<file path="config.mk">
export PLATFORM = ihp-sg13g2
export DESIGN_NAME = int_stim_gen
export DESIGN_NICKNAME = d
export VERILOG_FILES = /design/src/rtl/int_stim_pkg.sv /design/src/rtl/int_stim_ack_det.sv /design/src/rtl/int_stim_gen.sv
export SDC_FILE = /design/constraint.sdc
export NUM_CORES = 1
export LEC_CHECK = 0
export ABC_CLOCK_PERIOD_IN_PS = 3600
export BUFFER_PORTS_ARGS = -buffer_cell sg13g2_buf_4
export CAP_MARGIN = 20
export CORE_MARGIN = 20
export CORE_UTILIZATION = 59
export DETAILED_ROUTE_END_ITERATION = 6
export HOLD_SLACK_MARGIN = 0.1
export PLACE_DENSITY_LB_ADDON = 0.2
export SYNTH_ARGS = -nofsm -noshare
export SYNTH_HDL_FRONTEND = slang
export SYNTH_SLANG_ARGS = --single-unit
</file>
<file path="constraint.sdc">
create_clock -name clk -period 3.6 [get_ports clk]
set_input_delay 0.18 -clock clk [delete_from_list [all_inputs] [get_ports clk]]
set_output_delay 0.18 -clock clk [all_outputs]
set_load 0.005 [all_outputs]
</file>
<file path="src/rtl/int_stim_pkg.sv">
// Shared types and constants for the interrupt stimulus generator and its
// companion monitors.
package int_stim_pkg;

  typedef enum logic [1:0] {
    IDLE   = 2'd0,
    ARMED  = 2'd1,
    DELAY  = 2'd2,
    ASSERT = 2'd3
  } state_t;

  localparam logic [1:0] CFG_TARGET = 2'd0;
  localparam logic [1:0] CFG_DELAY  = 2'd1;
  localparam logic [1:0] CFG_CTRL   = 2'd2;

  localparam int CTRL_ARM   = 0;
  localparam int CTRL_MODE  = 1;
  localparam int CTRL_REARM = 2;

  localparam logic [31:0] TARGET_PC_RST = 32'h0000_9999;

  function automatic logic [31:0] word_align(input logic [31:0] a);
    return a & 32'hffff_fffc;
  endfunction

endpackage

</file>
<file path="src/rtl/int_stim_ack_det.sv">
// Combinational detector for a store to the interrupt-acknowledge register.
module int_stim_ack_det #(
  parameter logic [31:0] ACK_ADDR = 32'h0000_7f20
) (
  input  logic [31:0] addr,
  input  logic [3:0]  byteen,
  output logic        ack
);

  assign ack = (|byteen) && ((addr & 32'hffff_fffc) == ACK_ADDR);

endmodule

</file>
<file path="src/rtl/int_stim_gen.sv">
// Interrupt stimulus source: raises interrupt on a PC match or after a
// programmed delay and holds it until the CPU stores to the ack register.
module int_stim_gen
  import int_stim_pkg::*;
#(
  parameter logic [31:0] ACK_ADDR  = 32'h0000_7f20,
  parameter int          CNT_W     = 16,
  parameter int          MAX_FIRES = 1
) (
  input  logic             clk,
  input  logic             reset,
  input  logic [31:0]      macroscopic_pc,
  input  logic [31:0]      m_int_addr,
  input  logic [3:0]       m_int_byteen,
  input  logic             cfg_we,
  input  logic [1:0]       cfg_sel,
  input  logic [31:0]      cfg_wdata,
  output logic             interrupt,
  output logic [CNT_W-1:0] fire_count,
  output logic             busy
);

  state_t           state_r, state_s;
  logic [31:0]      target_pc_r;
  logic [CNT_W-1:0] delay_r;
  logic [CNT_W-1:0] cnt_r, cnt_s;
  logic [CNT_W-1:0] fire_count_r, fire_count_s, fire_inc_s;
  logic             mode_r, mode_s, rearm_r, rearm_s;
  logic             interrupt_r, busy_r;
  logic             ack_s, pc_hit_s, ctrl_we_s, abort_s, again_s;

  int_stim_ack_det #(.ACK_ADDR(ACK_ADDR)) u_ack_det (
    .addr   (m_int_addr),
    .byteen (m_int_byteen),
    .ack    (ack_s)
  );

  assign pc_hit_s  = (word_align(macroscopic_pc) == word_align(target_pc_r));
  assign ctrl_we_s = cfg_we && (cfg_sel == CFG_CTRL);
  assign abort_s   = ctrl_we_s && (cfg_wdata[2:0] == 3'b000) && (state_r != IDLE);
  assign fire_inc_s = (fire_count_r == {CNT_W{1'b1}}) ? fire_count_r
                                                      : fire_count_r + {{(CNT_W-1){1'b0}}, 1'b1};
  // Rearm is decided on the post-increment count so MAX_FIRES bounds total fires.
  assign again_s = rearm_r && ((MAX_FIRES == 0) || (int'(fire_inc_s) < MAX_FIRES));

  // Next-state, counter and control-bit logic.
  always_comb begin
    state_s      = state_r;
    cnt_s        = cnt_r;
    fire_count_s = fire_count_r;
    mode_s       = mode_r;
    rearm_s      = rearm_r;
    case (state_r)
      IDLE: begin
        if (ctrl_we_s) begin
          mode_s  = cfg_wdata[CTRL_MODE];
          rearm_s = cfg_wdata[CTRL_REARM];
          if (cfg_wdata[CTRL_ARM]) begin
            fire_count_s = {CNT_W{1'b0}};
            cnt_s        = delay_r;
            state_s      = cfg_wdata[CTRL_MODE] ? DELAY : ARMED;
          end else begin
            state_s = IDLE;
          end
        end else begin
          state_s = IDLE;
        end
      end
      ARMED: begin
        if (pc_hit_s) begin
          state_s = ASSERT;
        end else begin
          state_s = ARMED;
        end
      end
      DELAY: begin
        if (cnt_r == {CNT_W{1'b0}}) begin
          state_s = ASSERT;
        end else begin
          cnt_s = cnt_r - {{(CNT_W-1){1'b0}}, 1'b1};
        end
      end
      ASSERT: begin
        if (ack_s) begin
          fire_count_s = fire_inc_s;
          cnt_s        = delay_r;
          if (again_s) begin
            state_s = mode_r ? DELAY : ARMED;
          end else begin
            state_s = IDLE;
          end
        end else begin
          state_s = ASSERT;
        end
      end
      default: begin
        state_s = IDLE;
      end
    endcase
    // A non-arm CTRL write while busy updates mode/rearm; all-zero aborts.
    if (ctrl_we_s && !cfg_wdata[CTRL_ARM] && (state_r != IDLE)) begin
      mode_s  = cfg_wdata[CTRL_MODE];
      rearm_s = cfg_wdata[CTRL_REARM];
    end else begin
      mode_s  = mode_s;
    end
    if (abort_s) begin
      state_s = IDLE;
    end else begin
      state_s = state_s;
    end
  end

  // State, configuration and registered output update.
  always_ff @(posedge clk) begin
    if (!reset) begin
      state_r      <= IDLE;
      target_pc_r  <= TARGET_PC_RST;
      delay_r      <= {CNT_W{1'b0}};
      cnt_r        <= {CNT_W{1'b0}};
      fire_count_r <= {CNT_W{1'b0}};
      mode_r       <= 1'b0;
      rearm_r      <= 1'b0;
      interrupt_r  <= 1'b0;
      busy_r       <= 1'b0;
    end else begin
      state_r      <= state_s;
      cnt_r        <= cnt_s;
      fire_count_r <= fire_count_s;
      mode_r       <= mode_s;
      rearm_r      <= rearm_s;
      interrupt_r  <= (state_s == ASSERT);
      busy_r       <= (state_s != IDLE);
      if (cfg_we && (cfg_sel == CFG_TARGET)) begin
        target_pc_r <= cfg_wdata;
      end
      if (cfg_we && (cfg_sel == CFG_DELAY)) begin
        delay_r <= cfg_wdata[CNT_W-1:0];
      end
    end
  end

  assign interrupt  = interrupt_r;
  assign fire_count = fire_count_r;
  assign busy       = busy_r;

endmodule

</file>
==> metrics.json, run 1 <==
{
  "run_status": {"value": "finished with violations"},
  "violations": {"value": "fanout limit"},
  "timing.critical_path.cells": {"value": "or4_1 -> nor4_2 -> a21o_2 -> a21o_2 -> buf_1 -> o21ai_1 -> a21oi_2"},
  "die_area": {"value": 0.0258, "unit": "mm^2"},
  "synth_warnings": {"value": 1},
  "setup_viol": {"value": 0},
  "ioPinCount": {"value": 123},
  "postSynthRegisterBits": {"value": 82},
  "post_route_antenna_net_violation_count": {"value": 0},
  "cts_root_buffer": {"value": "buf_4"},
  "post_synth.cell_area_avg": {"value": 16.1, "unit": "um^2"},
  "die_y": {"value": 160, "unit": "um"},
  "worst_setup_path_start_kind": {"value": "flip-flop"},
  "synth_seq_area_share": {"value": 0.469},
  "dp.final_hpwl": {"value": 15.1, "unit": "mm"},
  "gr-usage-all-layers": {"value": 0.113},
  "crit_buf_inv": {"value": 1},
  "endpoint_kind": {"value": "flip-flop"},
  "max_freq": {"value": 0.556, "unit": "GHz"},
  "path_class": {"value": "flip-flop to flip-flop"},
  "hold_path_startpoint": {"value": "cfg_wdata[0]"},
  "synth_xor_xnor_area_share": {"value": 0.0508},
  "period_share": {"value": 0.500},
  "cts-buffers-inserted": {"value": 17},
  "tritoncts": {"value": "done"},
  "post-route-util": {"value": 0.830},
  "coreArea": {"value": 0.0141, "unit": "mm^2"},
  "layout_cell_share_with_drive_strength_beyond_1": {"value": 0.193},
  "drt_iter0_markers": {"value": 424},
  "buffer_ports.inserted": {"value": 118},
  "rsz0062_at_grt": {"value": "no"},
  "final_nets": {"value": 885},
  "drtPass1Iterations": {"value": 5},
  "layout-area-overhead-vs-synth": {"value": 36.2, "unit": "%"},
  "grt_pass1_wl": {"value": 32.9, "unit": "mm"},
  "power_switching_share": {"value": 0.171},
  "cts.sinks": {"value": 82},
  "routed_wl": {"value": 21.3, "unit": "mm"},
  "combPwrFrac": {"value": 0.093},
  "max_cap_violations": {"value": 0},
  "drt-wirelength-per-cell": {"value": 26.8, "unit": "um"},
  "total_leakage_power": {"value": 0.250, "unit": "uW"},
  "clock_power_share": {"value": 0.296},
  "routedLengthmetal2": {"value": 11.3, "unit": "mm"},
  "share_seq_of_total_power": {"value": 0.612},
  "fin_skew": {"value": 0.0115, "unit": "ns"},
  "report.final.slew_viol_count": {"value": 0},
  "gp_congestion": {"value": 0.608},
  "worstHoldPathType": {"value": "primary input to flip-flop"},
  "tightestPinTransition": {"value": 0.441, "unit": "ns"},
  "crit_fanout": {"value": 8},
  "netlist_top_cells_area": {"value": "dfrbpq_1, a21oi_1, o21ai_1"},
  "grt_pass1_vias": {"value": 4508},
  "std_cell_rows": {"value": 31},
  "worst_ir_drop_vdd": {"value": 2.30, "unit": "mV"},
  "insertion_delay": {"value": 0.34, "unit": "ns"},
  "die_w": {"value": 160, "unit": "um"},
  "crit_start": {"value": "cnt_r[3]"},
  "grt_start_max_net_pins": {"value": 17},
  "power_report.internal_total": {"value": 1710, "unit": "uW"},
  "route.detailed.vias_per_inst": {"value": 6.04},
  "post_synth_num_cell_types": {"value": 39},
  "global_route.overflow_total": {"value": 0},
  "synth_comb_area_leader": {"value": "simple AND/OR/NAND/NOR gates"},
  "cpMostUsedCell": {"value": "a21o_2"},
  "cp.arrival": {"value": 2.01, "unit": "ns"},
  "synth-compound-area-share": {"value": 0.148},
  "antenna_found_initial": {"value": 0},
  "post_synth_inst_count": {"value": 532},
  "setup_tns": {"value": 0, "unit": "ns"},
  "slowest_delay": {"value": 0.37, "unit": "ns"},
  "p_per_area": {"value": 176, "unit": "mW/mm^2"},
  "muxShareOfSynthArea": {"value": 0.0339},
  "metal3_layer_wire_length_in_the_routed_design": {"value": 8.38, "unit": "mm"},
  "synthDominantCellAreaShare": {"value": 0.469},
  "final_period_minus_worst_setup_slack": {"value": 1.80, "unit": "ns"},
  "final-hold-violation-count": {"value": 0},
  "floorplan.tapcells": {"value": 0},
  "p_sw": {"value": 352, "unit": "uW"},
  "timing.rr.start": {"value": "cnt_r[3]"},
  "wp_data_required": {"value": 3.81, "unit": "ns"},
  "clk_pin_slew": {"value": 0.04, "unit": "ns"},
  "insertedDiodeCount": {"value": 0},
  "start_util": {"value": 0.609},
  "via_count": {"value": 4785},
  "synth-simple-area-share": {"value": 0.237},
  "max-slew-margin-rel": {"value": 0.824},
  "cts_max_level": {"value": 4},
  "synth_top_cell_by_area": {"value": "dfrbpq_1"},
  "clk_path_buf_depth": {"value": 2},
  "number_of_max_fanout_violations_in_the_final_report": {"value": 1},
  "metal4RoutedLength": {"value": 1.55, "unit": "mm"},
  "post_synth_instance_area": {"value": 0.00857, "unit": "mm^2"},
  "critPathSlowestCell": {"value": "nor4_2"},
  "drt_drc_violations_left": {"value": 0},
  "fillers": {"value": 497},
  "cp_top_family": {"value": "simple AND/OR/NAND/NOR gates"}
}
-- cell families after synthesis --
family / after synthesis
buf+inv: 50
mux: 16
other cells: 1
compound gates: 128
xor+xnor: 30
flops: 82
simple gates: 225
-- what timing repair did --
item	CTS	global route
setup buffers	0	0
hold buffers	32	0
hold endpoints to repair	38	0
setup endpoints to repair	0	0
gates resized for setup	0	0
-- cells in the mapped netlist (all sizes together) --
| master | instances |
|---|---|
| xnor2 | 28 |
| o21ai | 45 |
| or3 | 2 |
| nor2 | 26 |
| xor2 | 2 |
| nor2b | 6 |
| a21o | 7 |
| nor4 | 12 |
| nand3 | 18 |
| a22oi | 10 |
| nand4 | 12 |
| tiehi | 1 |
| mux2 | 16 |
| and4 | 3 |
| nand3b | 3 |
| buf | 36 |
| inv | 13 |
| or2 | 3 |
| a221oi | 2 |
| a21oi | 64 |
| and2 | 26 |
| and3 | 1 |
| nor3 | 15 |
| dfrbpq | 82 |
| or4 | 2 |
| dlygate4sd1 | 1 |
| nand2 | 55 |
| nand2b | 41 |
-- power groups by stage --
| stage | Clock (uW) | Combinational [uW] | Sequential (uW) |
|---|---|---|---|
| 2_1_floorplan | 0 | 85.0 | 1270 |
| 5_1_grt | 649 | 205 | 1260 |
| 6_report | 608 | 191 | 1260 |
| 3_5_place_dp | 0 | 158 | 1270 |
| 3_3_place_gp | 0 | 153 | 1270 |
| 4_1_cts | 608 | 182 | 1260 |
-- routing by layer --
metal / track usage / part of all wire / up-vias
Metal5: 0 / 0.00019 / -
Metal4: 0.00404 / 0.073 / 6
Metal3: 0.150 / 0.39 / 247
Metal2: 0.318 / 0.53 / 2213
Metal1: - / - / 2319
-- through the flow --
| step | cell area (um^2) | cells | hold slack, ns | setup WS, ns | power [uW] |
|---|---|---|---|---|---|
| 3_3_place_gp | 10700 | 729 | 0.300 | 1.92 | 1420 |
| 6_report | 11700 | 792 | 0.123 | 1.80 | 2060 |
| 4_1_cts | 11700 | 792 | 0.110 | 1.83 | 2050 |
| 3_5_place_dp | 10700 | 729 | 0.303 | 1.85 | 1430 |
| 2_1_floorplan | 9150 | 613 | 0.281 | 2.20 | 1350 |
| 5_1_grt | 11700 | 792 | 0.110 | 1.64 | 2110 |
-- worst reg2reg max path: stages (launching register included) --
cell	delay, ns
dfrbpq_1	0.22
or4_1	0.27
nor4_2	0.37
a21o_2	0.23
a21o_2	0.15
buf_1	0.20
o21ai_1	0.15
a21oi_2	0.09
-- sequential cells by signal, summed over array words and instances (netlist names) --
name / count
cnt_r: 16
interrupt: 1
fire_count: 16
busy: 1
target_pc_r: 30
state_r: 2
delay_r: 16
-- cell type report --
class	count	area, um^2	share of cell area
Multi-Input combinational cell	399	4020	0.345
Tie cell	82	595	0.0510
Inverter	13	76.2	0.00653
Clock inverter	14	76.2	0.00653
Sequential cell	82	4020	0.344
Timing Repair Buffer	185	2490	0.213
Clock buffer	17	392	0.0336
-- final timing paths --
path	end	slack, ns	cells after the start
max reg2reg	cnt_r[14]	1.80	7
min	delay_r[0]	0.12	5
max	cnt_r[14]	1.80	7
min reg2reg	delay_r[1]	0.31	2
-- placed cells by master (no fill, tap or decap), drive strengths merged, types with 16 or more instances in the layout --
cell / n
buf: 170
dfrbpq: 82
tiehi: 82
a21oi: 64
nand2: 55
o21ai: 45
nand2b: 41
dlygate4sd3: 32
xnor2: 28
inv: 27
and2: 26
nor2: 26
nand3: 18
mux2: 16
Power figures use the tool's default switching activity.
==> run 2, diff against run 1 <==
Settings changed: ABC_CLOCK_PERIOD_IN_PS 3600 to 1550, CORE_UTILIZATION 59 to 50.
Clock period 3.6 ns to 1.55 ns, I/O delays scaled along.
==> run 2 against run 1 <==
Compared with the run above: the run still ends with fanout limit unresolved; core utilization is 10 points lower; die area is 13% higher; global-route usage is 2.3 points lower; routed wire length down 8.8%; worst setup slack got worse by 1.7 ns; sequential power is 130% higher; register-to-register slack worse by 1.7 ns; total power is 130% higher; first-iteration DRC count fell by 37%; non-clock buffer count up 19; clock skew down 0.0071 ns.
==> metrics.json, run 2 (synthesized netlist as in run 1, its figures left out) <==
{
  "fin_skew": {"value": 0.00441, "unit": "ns", "change": "-0.00712 ns"},
  "gr-usage-all-layers": {"value": 0.0901, "change": "-0.0228"},
  "drt-wirelength-per-cell": {"value": 23.9, "unit": "um", "change": "-11%"},
  "clk_path_buf_depth": {"value": 2, "change": "unchanged"},
  "die_y": {"value": 171, "unit": "um", "change": "+6.5%"},
  "tightestPinTransition": {"value": 0.290, "unit": "ns", "change": "-0.151 ns"},
  "max-slew-margin-rel": {"value": 0.884, "change": "+0.0602"},
  "total_leakage_power": {"value": 0.369, "unit": "uW", "change": "+48%"},
  "worst_setup_path_start_kind": {"value": "flip-flop"},
  "via_count": {"value": 4504, "change": "-5.9%"},
  "coreArea": {"value": 0.0163, "unit": "mm^2", "change": "+16%"},
  "cts_max_level": {"value": 4, "change": "unchanged"},
  "mostFrequentLayoutCell": {"value": "buf_4"},
  "layout_cell_share_with_drive_strength_beyond_1": {"value": 0.199, "change": "+0.00534"},
  "dp.final_hpwl": {"value": 15.1, "unit": "mm", "change": "-0.15%"},
  "largest_register_ffs": {"value": 30, "change": "unchanged"},
  "max_cap_violations": {"value": 0, "change": "unchanged"},
  "cpMostUsedCell": {"value": "a21o_2"},
  "layoutNonFillerInstCount": {"value": 811, "change": "+2.4%"},
  "drt_drc_violations_left": {"value": 0, "change": "unchanged"},
  "cts-buffers-inserted": {"value": 17, "change": "unchanged"},
  "top_library_cells_by_usage_in_the_layout_fill_and_taps_aside": {"value": "buf_4, dfrbpq_1, tiehi, nand2_1, a21oi_1"},
  "layout-area-overhead-vs-synth": {"value": 38.4, "unit": "%"},
  "timing.critical_path.cells": {"value": "or4_1 -> nor4_2 -> a21o_2 -> a21o_2 -> buf_2 -> o21ai_1 -> a21oi_2"},
  "die_w": {"value": 171, "unit": "um", "change": "+6.5%"},
  "grt_pass1_vias": {"value": 4467, "change": "-0.91%"},
  "final_nets": {"value": 904, "change": "+2.1%"},
  "worst_ir_drop_vdd": {"value": 6.84, "unit": "mV", "change": "+200%"},
  "path_class": {"value": "flip-flop to flip-flop"},
  "cp.arrival": {"value": 1.64, "unit": "ns", "change": "-0.37 ns"},
  "cts.sinks": {"value": 82, "change": "unchanged"},
  "period_share": {"value": 0.926, "change": "+0.426"},
  "tritoncts": {"value": "done"},
  "final-hold-violation-count": {"value": 0, "change": "unchanged"},
  "drt_iter0_markers": {"value": 268, "change": "-37%"},
  "routed_wl": {"value": 19.4, "unit": "mm", "change": "-8.8%"},
  "floorplan.tapcells": {"value": 0, "change": "unchanged"},
  "slowest_delay": {"value": 0.24, "unit": "ns", "change": "-0.13 ns"},
  "buffer_ports.inserted": {"value": 118, "change": "unchanged"},
  "grt_pass1_wl": {"value": 29.6, "unit": "mm", "change": "-9.9%"},
  "place.detailed.instances": {"value": 745, "change": "+2.2%"},
  "ioPinCount": {"value": 123, "change": "unchanged"},
  "placed_cell_area": {"value": 0.0108, "unit": "mm^2", "change": "+1.2%"},
  "grt_start_max_net_pins": {"value": 17, "change": "unchanged"},
  "critPathSlowestCell": {"value": "or4_1"},
  "largest-register": {"value": "target_pc_r"},
  "setup_viol": {"value": 0, "change": "unchanged"},
  "insertedDiodeCount": {"value": 0, "change": "unchanged"},
  "global_route.overflow_total": {"value": 0, "change": "unchanged"},
  "stdcell_area": {"value": 0.0119, "unit": "mm^2", "change": "+1.6%"},
  "worstHoldPathType": {"value": "primary input to flip-flop"},
  "run_status": {"value": "finished with violations"},
  "timing.final.ws_setup": {"value": 0.114, "unit": "ns", "change": "-1.69 ns"},
  "die_area": {"value": 0.0292, "unit": "mm^2", "change": "+13%"},
  "number_of_max_fanout_violations_in_the_final_report": {"value": 1, "change": "unchanged"},
  "std_cell_rows": {"value": 33, "change": "+6.5%"},
  "start_util": {"value": 0.526, "change": "-0.0832"},
  "insertion_delay": {"value": 0.34, "unit": "ns", "change": "about the same"},
  "final_period_minus_worst_setup_slack": {"value": 1.44, "unit": "ns", "change": "-0.364 ns"},
  "crit_fanout": {"value": 8, "change": "unchanged"},
  "drtPass1Iterations": {"value": 5, "change": "unchanged"},
  "clk_pin_slew": {"value": 0.04, "unit": "ns", "change": "about the same"},
  "max_freq": {"value": 0.696, "unit": "GHz", "change": "+25%"},
  "report.final.slew_viol_count": {"value": 0, "change": "unchanged"},
  "gp_congestion": {"value": 0.568, "change": "-6.6%"},
  "post_route_antenna_net_violation_count": {"value": 0, "change": "unchanged"},
  "violations": {"value": "fanout limit"},
  "post-place-ws": {"value": 0.0782, "unit": "ns", "change": "-1.77 ns"},
  "cts_root_buffer": {"value": "buf_4"},
  "p_per_area": {"value": 401, "unit": "mW/mm^2", "change": "+130%"},
  "antenna_found_initial": {"value": 0, "change": "unchanged"},
  "route.detailed.vias_per_inst": {"value": 5.55, "change": "-8.1%"},
  "endpoint_kind": {"value": "flip-flop"},
  "wp_data_required": {"value": 1.76, "unit": "ns", "change": "-2.05 ns"}
}
## run 2: changes by cell type in the layout (fill, tap and decap cells not counted)
cell           before  now
buf_1              35   44
buf_4             119  120
dlygate4sd3_1      32   35
nor2b_1             6    5
buf_2               0    6
nor2b_2             0    1
## run 2: layout make-up
class / instances / area [um^2]
clock buffers: 17 / 392
inverters: 13 / 76.2
fillers: 726 / 4430
multi-input cells: 399 / 4020
clock inverters: 14 / 76.2
flip-flops and latches: 82 / 4020
tie cells: 82 / 595
repair buffers: 204 / 2670
## run 2: report_power, final
| part | total [uW] | internal [uW] | switching, uW |
|---|---|---|---|
| Clock | 1390 | 805 | 584 |
| Sequential | 2920 | 2900 | 21.9 |
| Combinational | 442 | 264 | 178 |
## run 2: metal layers
layer / routed length, um / track usage
Metal2: 10000 / 0.231
Metal3: 8580 / 0.139
Metal4: 764 / 0.000630
Metal5: 5 / 0
## run 2: critical path, delay by kind of cell (launching register included)
family	cells	cell delay (ns)
AO/OA/AOI/OAI	4	0.51
buffers and inverters	1	0.13
flip-flops	1	0.21
AND/OR/NAND/NOR	2	0.46
## run 2: final timing paths
check                      start             end  slack [ns]  depth (start not counted)
setup / recovery        cnt_r[6]       cnt_r[11]        0.11                          7
hold reg to reg        cnt_r[10]       cnt_r[10]        0.31                          2
hold / removal    m_int_addr[19]  fire_count[10]        0.15                          5
setup reg to reg        cnt_r[6]       cnt_r[11]        0.11                          7
## run 2: through the flow
step | utilization | TNS [ns] | hold WS [ns] | total power (uW)
final | 0.728 | 0 | 0.150 | 4750
after global routing | 0.728 | -0.00595 | 0.160 | 4900
after CTS | 0.727 | 0 | 0.131 | 4770
after detailed placement | 0.664 | 0 | 0.257 | 3330
after global placement | 0.664 | 0 | 0.247 | 3320
after floorplan | - | 0 | 0.179 | 3140
## run 2: repair_timing
item	CTS	global route
hold endpoints to repair	61	0
gates resized for setup	0	3
hold buffers	35	0
setup endpoints to repair	0	13
setup buffers	0	0
==> run 3, diff against run 2 <==
Settings changed: SETUP_SLACK_MARGIN set to 0.2.
==> run 3 against run 2 <==
Compared with the run above: the run still ends with fanout limit unresolved; largest cell class unchanged; design area increased by 2.5%; register-to-register slack better by 0.06 ns; clock power barely moved; worst setup slack improved by 0.062 ns; sequential cell count unchanged; worst hold slack worse by 0.0035 ns; first-iteration DRC count decreased by 13%; critical path depth unchanged; core utilization increased by 1.8 points; combinational power rose by 3%; count of clock-buffer cells in the layout unchanged; clock skew increased by 0.0037 ns.
==> metrics.json, run 3 (synthesized netlist as in run 1, its figures left out) <==
{
  "run_status": {"value": "finished with violations"},
  "violations": {"value": "fanout limit"},
  "die_w": {"value": 171, "unit": "um", "change": "unchanged"},
  "total_leakage_power": {"value": 0.354, "unit": "uW", "change": "-4.0%"},
  "worst_setup_path_start_kind": {"value": "flip-flop"},
  "placed_cell_area": {"value": 0.0108, "unit": "mm^2", "change": "about the same"},
  "setup_tns": {"value": 0, "unit": "ns", "change": "unchanged"},
  "top_layer": {"value": "Metal5"},
  "top_library_cells_by_usage_in_the_layout_fill_and_taps_aside": {"value": "buf_4, tiehi, dfrbpq_1, nand2_1, a21oi_1"},
  "timing.final.ws_setup": {"value": 0.176, "unit": "ns", "change": "+0.0616 ns"},
  "via_count": {"value": 4561, "change": "+1.3%"},
  "cts_max_level": {"value": 4, "change": "unchanged"},
  "post-route-util": {"value": 0.746, "change": "+0.0184"},
  "cts.sinks": {"value": 82, "change": "unchanged"},
  "clk_pin_slew": {"value": 0.04, "unit": "ns", "change": "about the same"},
  "multi_input_area": {"value": 0.00409, "unit": "mm^2", "change": "+1.6%"},
  "grt_pass1_vias": {"value": 4453, "change": "-0.31%"},
  "drt-wirelength-per-cell": {"value": 23.8, "unit": "um", "change": "-0.51%"},
  "metal4RoutedLength": {"value": 663, "unit": "um", "change": "-13%"},
  "worst_ir_drop_vdd": {"value": 7.08, "unit": "mV", "change": "+3.5%"},
  "antenna_found_initial": {"value": 0, "change": "unchanged"},
  "metal3_layer_wire_length_in_the_routed_design": {"value": 8.62, "unit": "mm", "change": "+0.51%"},
  "post_route_antenna_net_violation_count": {"value": 0, "change": "unchanged"},
  "p_per_area": {"value": 392, "unit": "mW/mm^2", "change": "-2.3%"},
  "insertion_delay": {"value": 0.33, "unit": "ns", "change": "about the same"},
  "fin_skew": {"value": 0.00807, "unit": "ns", "change": "+0.00365 ns"},
  "drtPass1Iterations": {"value": 4, "change": "-1"},
  "cts_root_buffer": {"value": "buf_4"},
  "seq_area": {"value": 0.00402, "unit": "mm^2", "change": "+0.18%"},
  "max_freq": {"value": 0.728, "unit": "GHz", "change": "+4.5%"},
  "routedLengthmetal2": {"value": 10.3, "unit": "mm", "change": "+2.7%"},
  "die_y": {"value": 171, "unit": "um", "change": "unchanged"},
  "insertedDiodeCount": {"value": 0, "change": "unchanged"},
  "final_period_minus_worst_setup_slack": {"value": 1.37, "unit": "ns", "change": "-0.0616 ns"},
  "setup_viol": {"value": 0, "change": "unchanged"},
  "report.final.slew_viol_count": {"value": 0, "change": "unchanged"},
  "largest_register_ffs": {"value": 30, "change": "unchanged"},
  "grt_pass1_wl": {"value": 29.1, "unit": "mm", "change": "-1.9%"},
  "layout_cell_share_with_drive_strength_beyond_1": {"value": 0.225, "change": "+0.0269"},
  "max_cap_violations": {"value": 0, "change": "unchanged"},
  "path_class": {"value": "flip-flop to flip-flop"},
  "std_cell_rows": {"value": 33, "change": "unchanged"},
  "max-slew-margin-rel": {"value": 0.874, "change": "-0.0103"},
  "cts-buffers-inserted": {"value": 17, "change": "unchanged"},
  "floorplan.tapcells": {"value": 0, "change": "unchanged"},
  "buffer_ports.inserted": {"value": 118, "change": "unchanged"},
  "grt_start_max_net_pins": {"value": 17, "change": "unchanged"},
  "stdcell_area": {"value": 0.0122, "unit": "mm^2", "change": "+2.5%"},
  "rsz0062_at_grt": {"value": "yes"},
  "gp_congestion": {"value": 0.565, "change": "-0.58%"},
  "start_util": {"value": 0.526, "change": "unchanged"},
  "routed_wl": {"value": 19.6, "unit": "mm", "change": "+1.2%"},
  "worstHoldPathType": {"value": "primary input to flip-flop"},
  "global_route.overflow_total": {"value": 0, "change": "unchanged"},
  "final_nets": {"value": 918, "change": "+1.5%"},
  "layoutNonFillerInstCount": {"value": 825, "change": "+1.7%"},
  "mostFrequentLayoutCell": {"value": "buf_4"},
  "gr-usage-all-layers": {"value": 0.0879, "change": "-0.00220"},
  "route.detailed.vias_per_inst": {"value": 5.53, "change": "-0.45%"},
  "endpoint_kind": {"value": "flip-flop"},
  "clk_path_buf_depth": {"value": 2, "change": "unchanged"},
  "tritoncts": {"value": "done"},
  "cp.arrival": {"value": 1.57, "unit": "ns", "change": "-0.07 ns"},
  "drt_iter0_markers": {"value": 232, "change": "-13%"},
  "number_of_max_fanout_violations_in_the_final_report": {"value": 1, "change": "unchanged"},
  "period_share": {"value": 0.887, "change": "-0.0398"},
  "dp.final_hpwl": {"value": 14.9, "unit": "mm", "change": "-1.1%"},
  "tightestPinTransition": {"value": 0.316, "unit": "ns", "change": "+0.0259 ns"},
  "layout-area-overhead-vs-synth": {"value": 41.9, "unit": "%"},
  "wp_data_required": {"value": 1.74, "unit": "ns", "change": "-0.02 ns"},
  "ioPinCount": {"value": 123, "change": "unchanged"},
  "final-hold-violation-count": {"value": 0, "change": "unchanged"},
  "place.detailed.instances": {"value": 739, "change": "-0.81%"},
  "coreArea": {"value": 0.0163, "unit": "mm^2", "change": "unchanged"},
  "fillers": {"value": 707, "change": "-2.6%"},
  "largest-register": {"value": "target_pc_r"},
  "crit_fanout": {"value": 5, "change": "-3"},
  "drt_drc_violations_left": {"value": 0, "change": "unchanged"},
  "post-place-ws": {"value": 0.114, "unit": "ns", "change": "+0.0360 ns"},
  "die_area": {"value": 0.0292, "unit": "mm^2", "change": "unchanged"}
}
## run 3: timing repair
action / CTS / global route
hold buffers: 35 / 0
setup buffers: 5 / 15
pin swaps: 2 / 15
endpoints found under the setup margin: 18 / 31
endpoints found under the hold margin: 52 / 0
resized for setup: 3 / 27
## run 3: area by class of cell
type / instances / share of cell area
Clock buffer: 17 / 0.0322
Timing Repair Buffer: 218 / 0.239
Tie cell: 82 / 0.0490
Multi-Input combinational cell: 399 / 0.337
Inverter: 13 / 0.00627
Clock inverter: 14 / 0.00627
Sequential cell: 82 / 0.331
## run 3: per-layer routing
| layer | GRT usage | vias up |
|---|---|---|
| Metal2 | 0.225 | 2034 |
| Metal3 | 0.136 | 130 |
| Metal4 | 0.000315 | 3 |
| Metal1 | - | 2394 |
| Metal5 | 0 | - |
## run 3: path summary, 6_finish.rpt
path | cells past startpoint | end | startpoint | slack [ns]
worst max-delay path | 7 | cnt_r[5] | cnt_r[6] | 0.18
worst min-delay path | 5 | target_pc_r[9] | cfg_sel[1] | 0.15
worst max register to register | 7 | cnt_r[5] | cnt_r[6] | 0.18
worst min register to register | 2 | delay_r[1] | delay_r[1] | 0.31
## run 3: critical path, cell delays in order, from the launching register on
cell      delay [ns]
dfrbpq_2        0.19
or4_1           0.27
nor4_2          0.20
a21o_2          0.17
a21o_2          0.16
buf_8           0.10
o21ai_1         0.07
a21oi_1         0.09
## run 3: power by group
group / internal, uW / switching (uW)
combinational: 273 / 182
sequential: 2900 / 21.7
clock: 805 / 579
## run 3: metrics by stage
stage / hold slack, ns / total power, uW
after floorplan: 0.179 / 3140
after global placement: 0.248 / 3320
after detailed placement: 0.252 / 3330
after CTS: 0.111 / 4760
after global routing: 0.126 / 4900
final: 0.147 / 4760
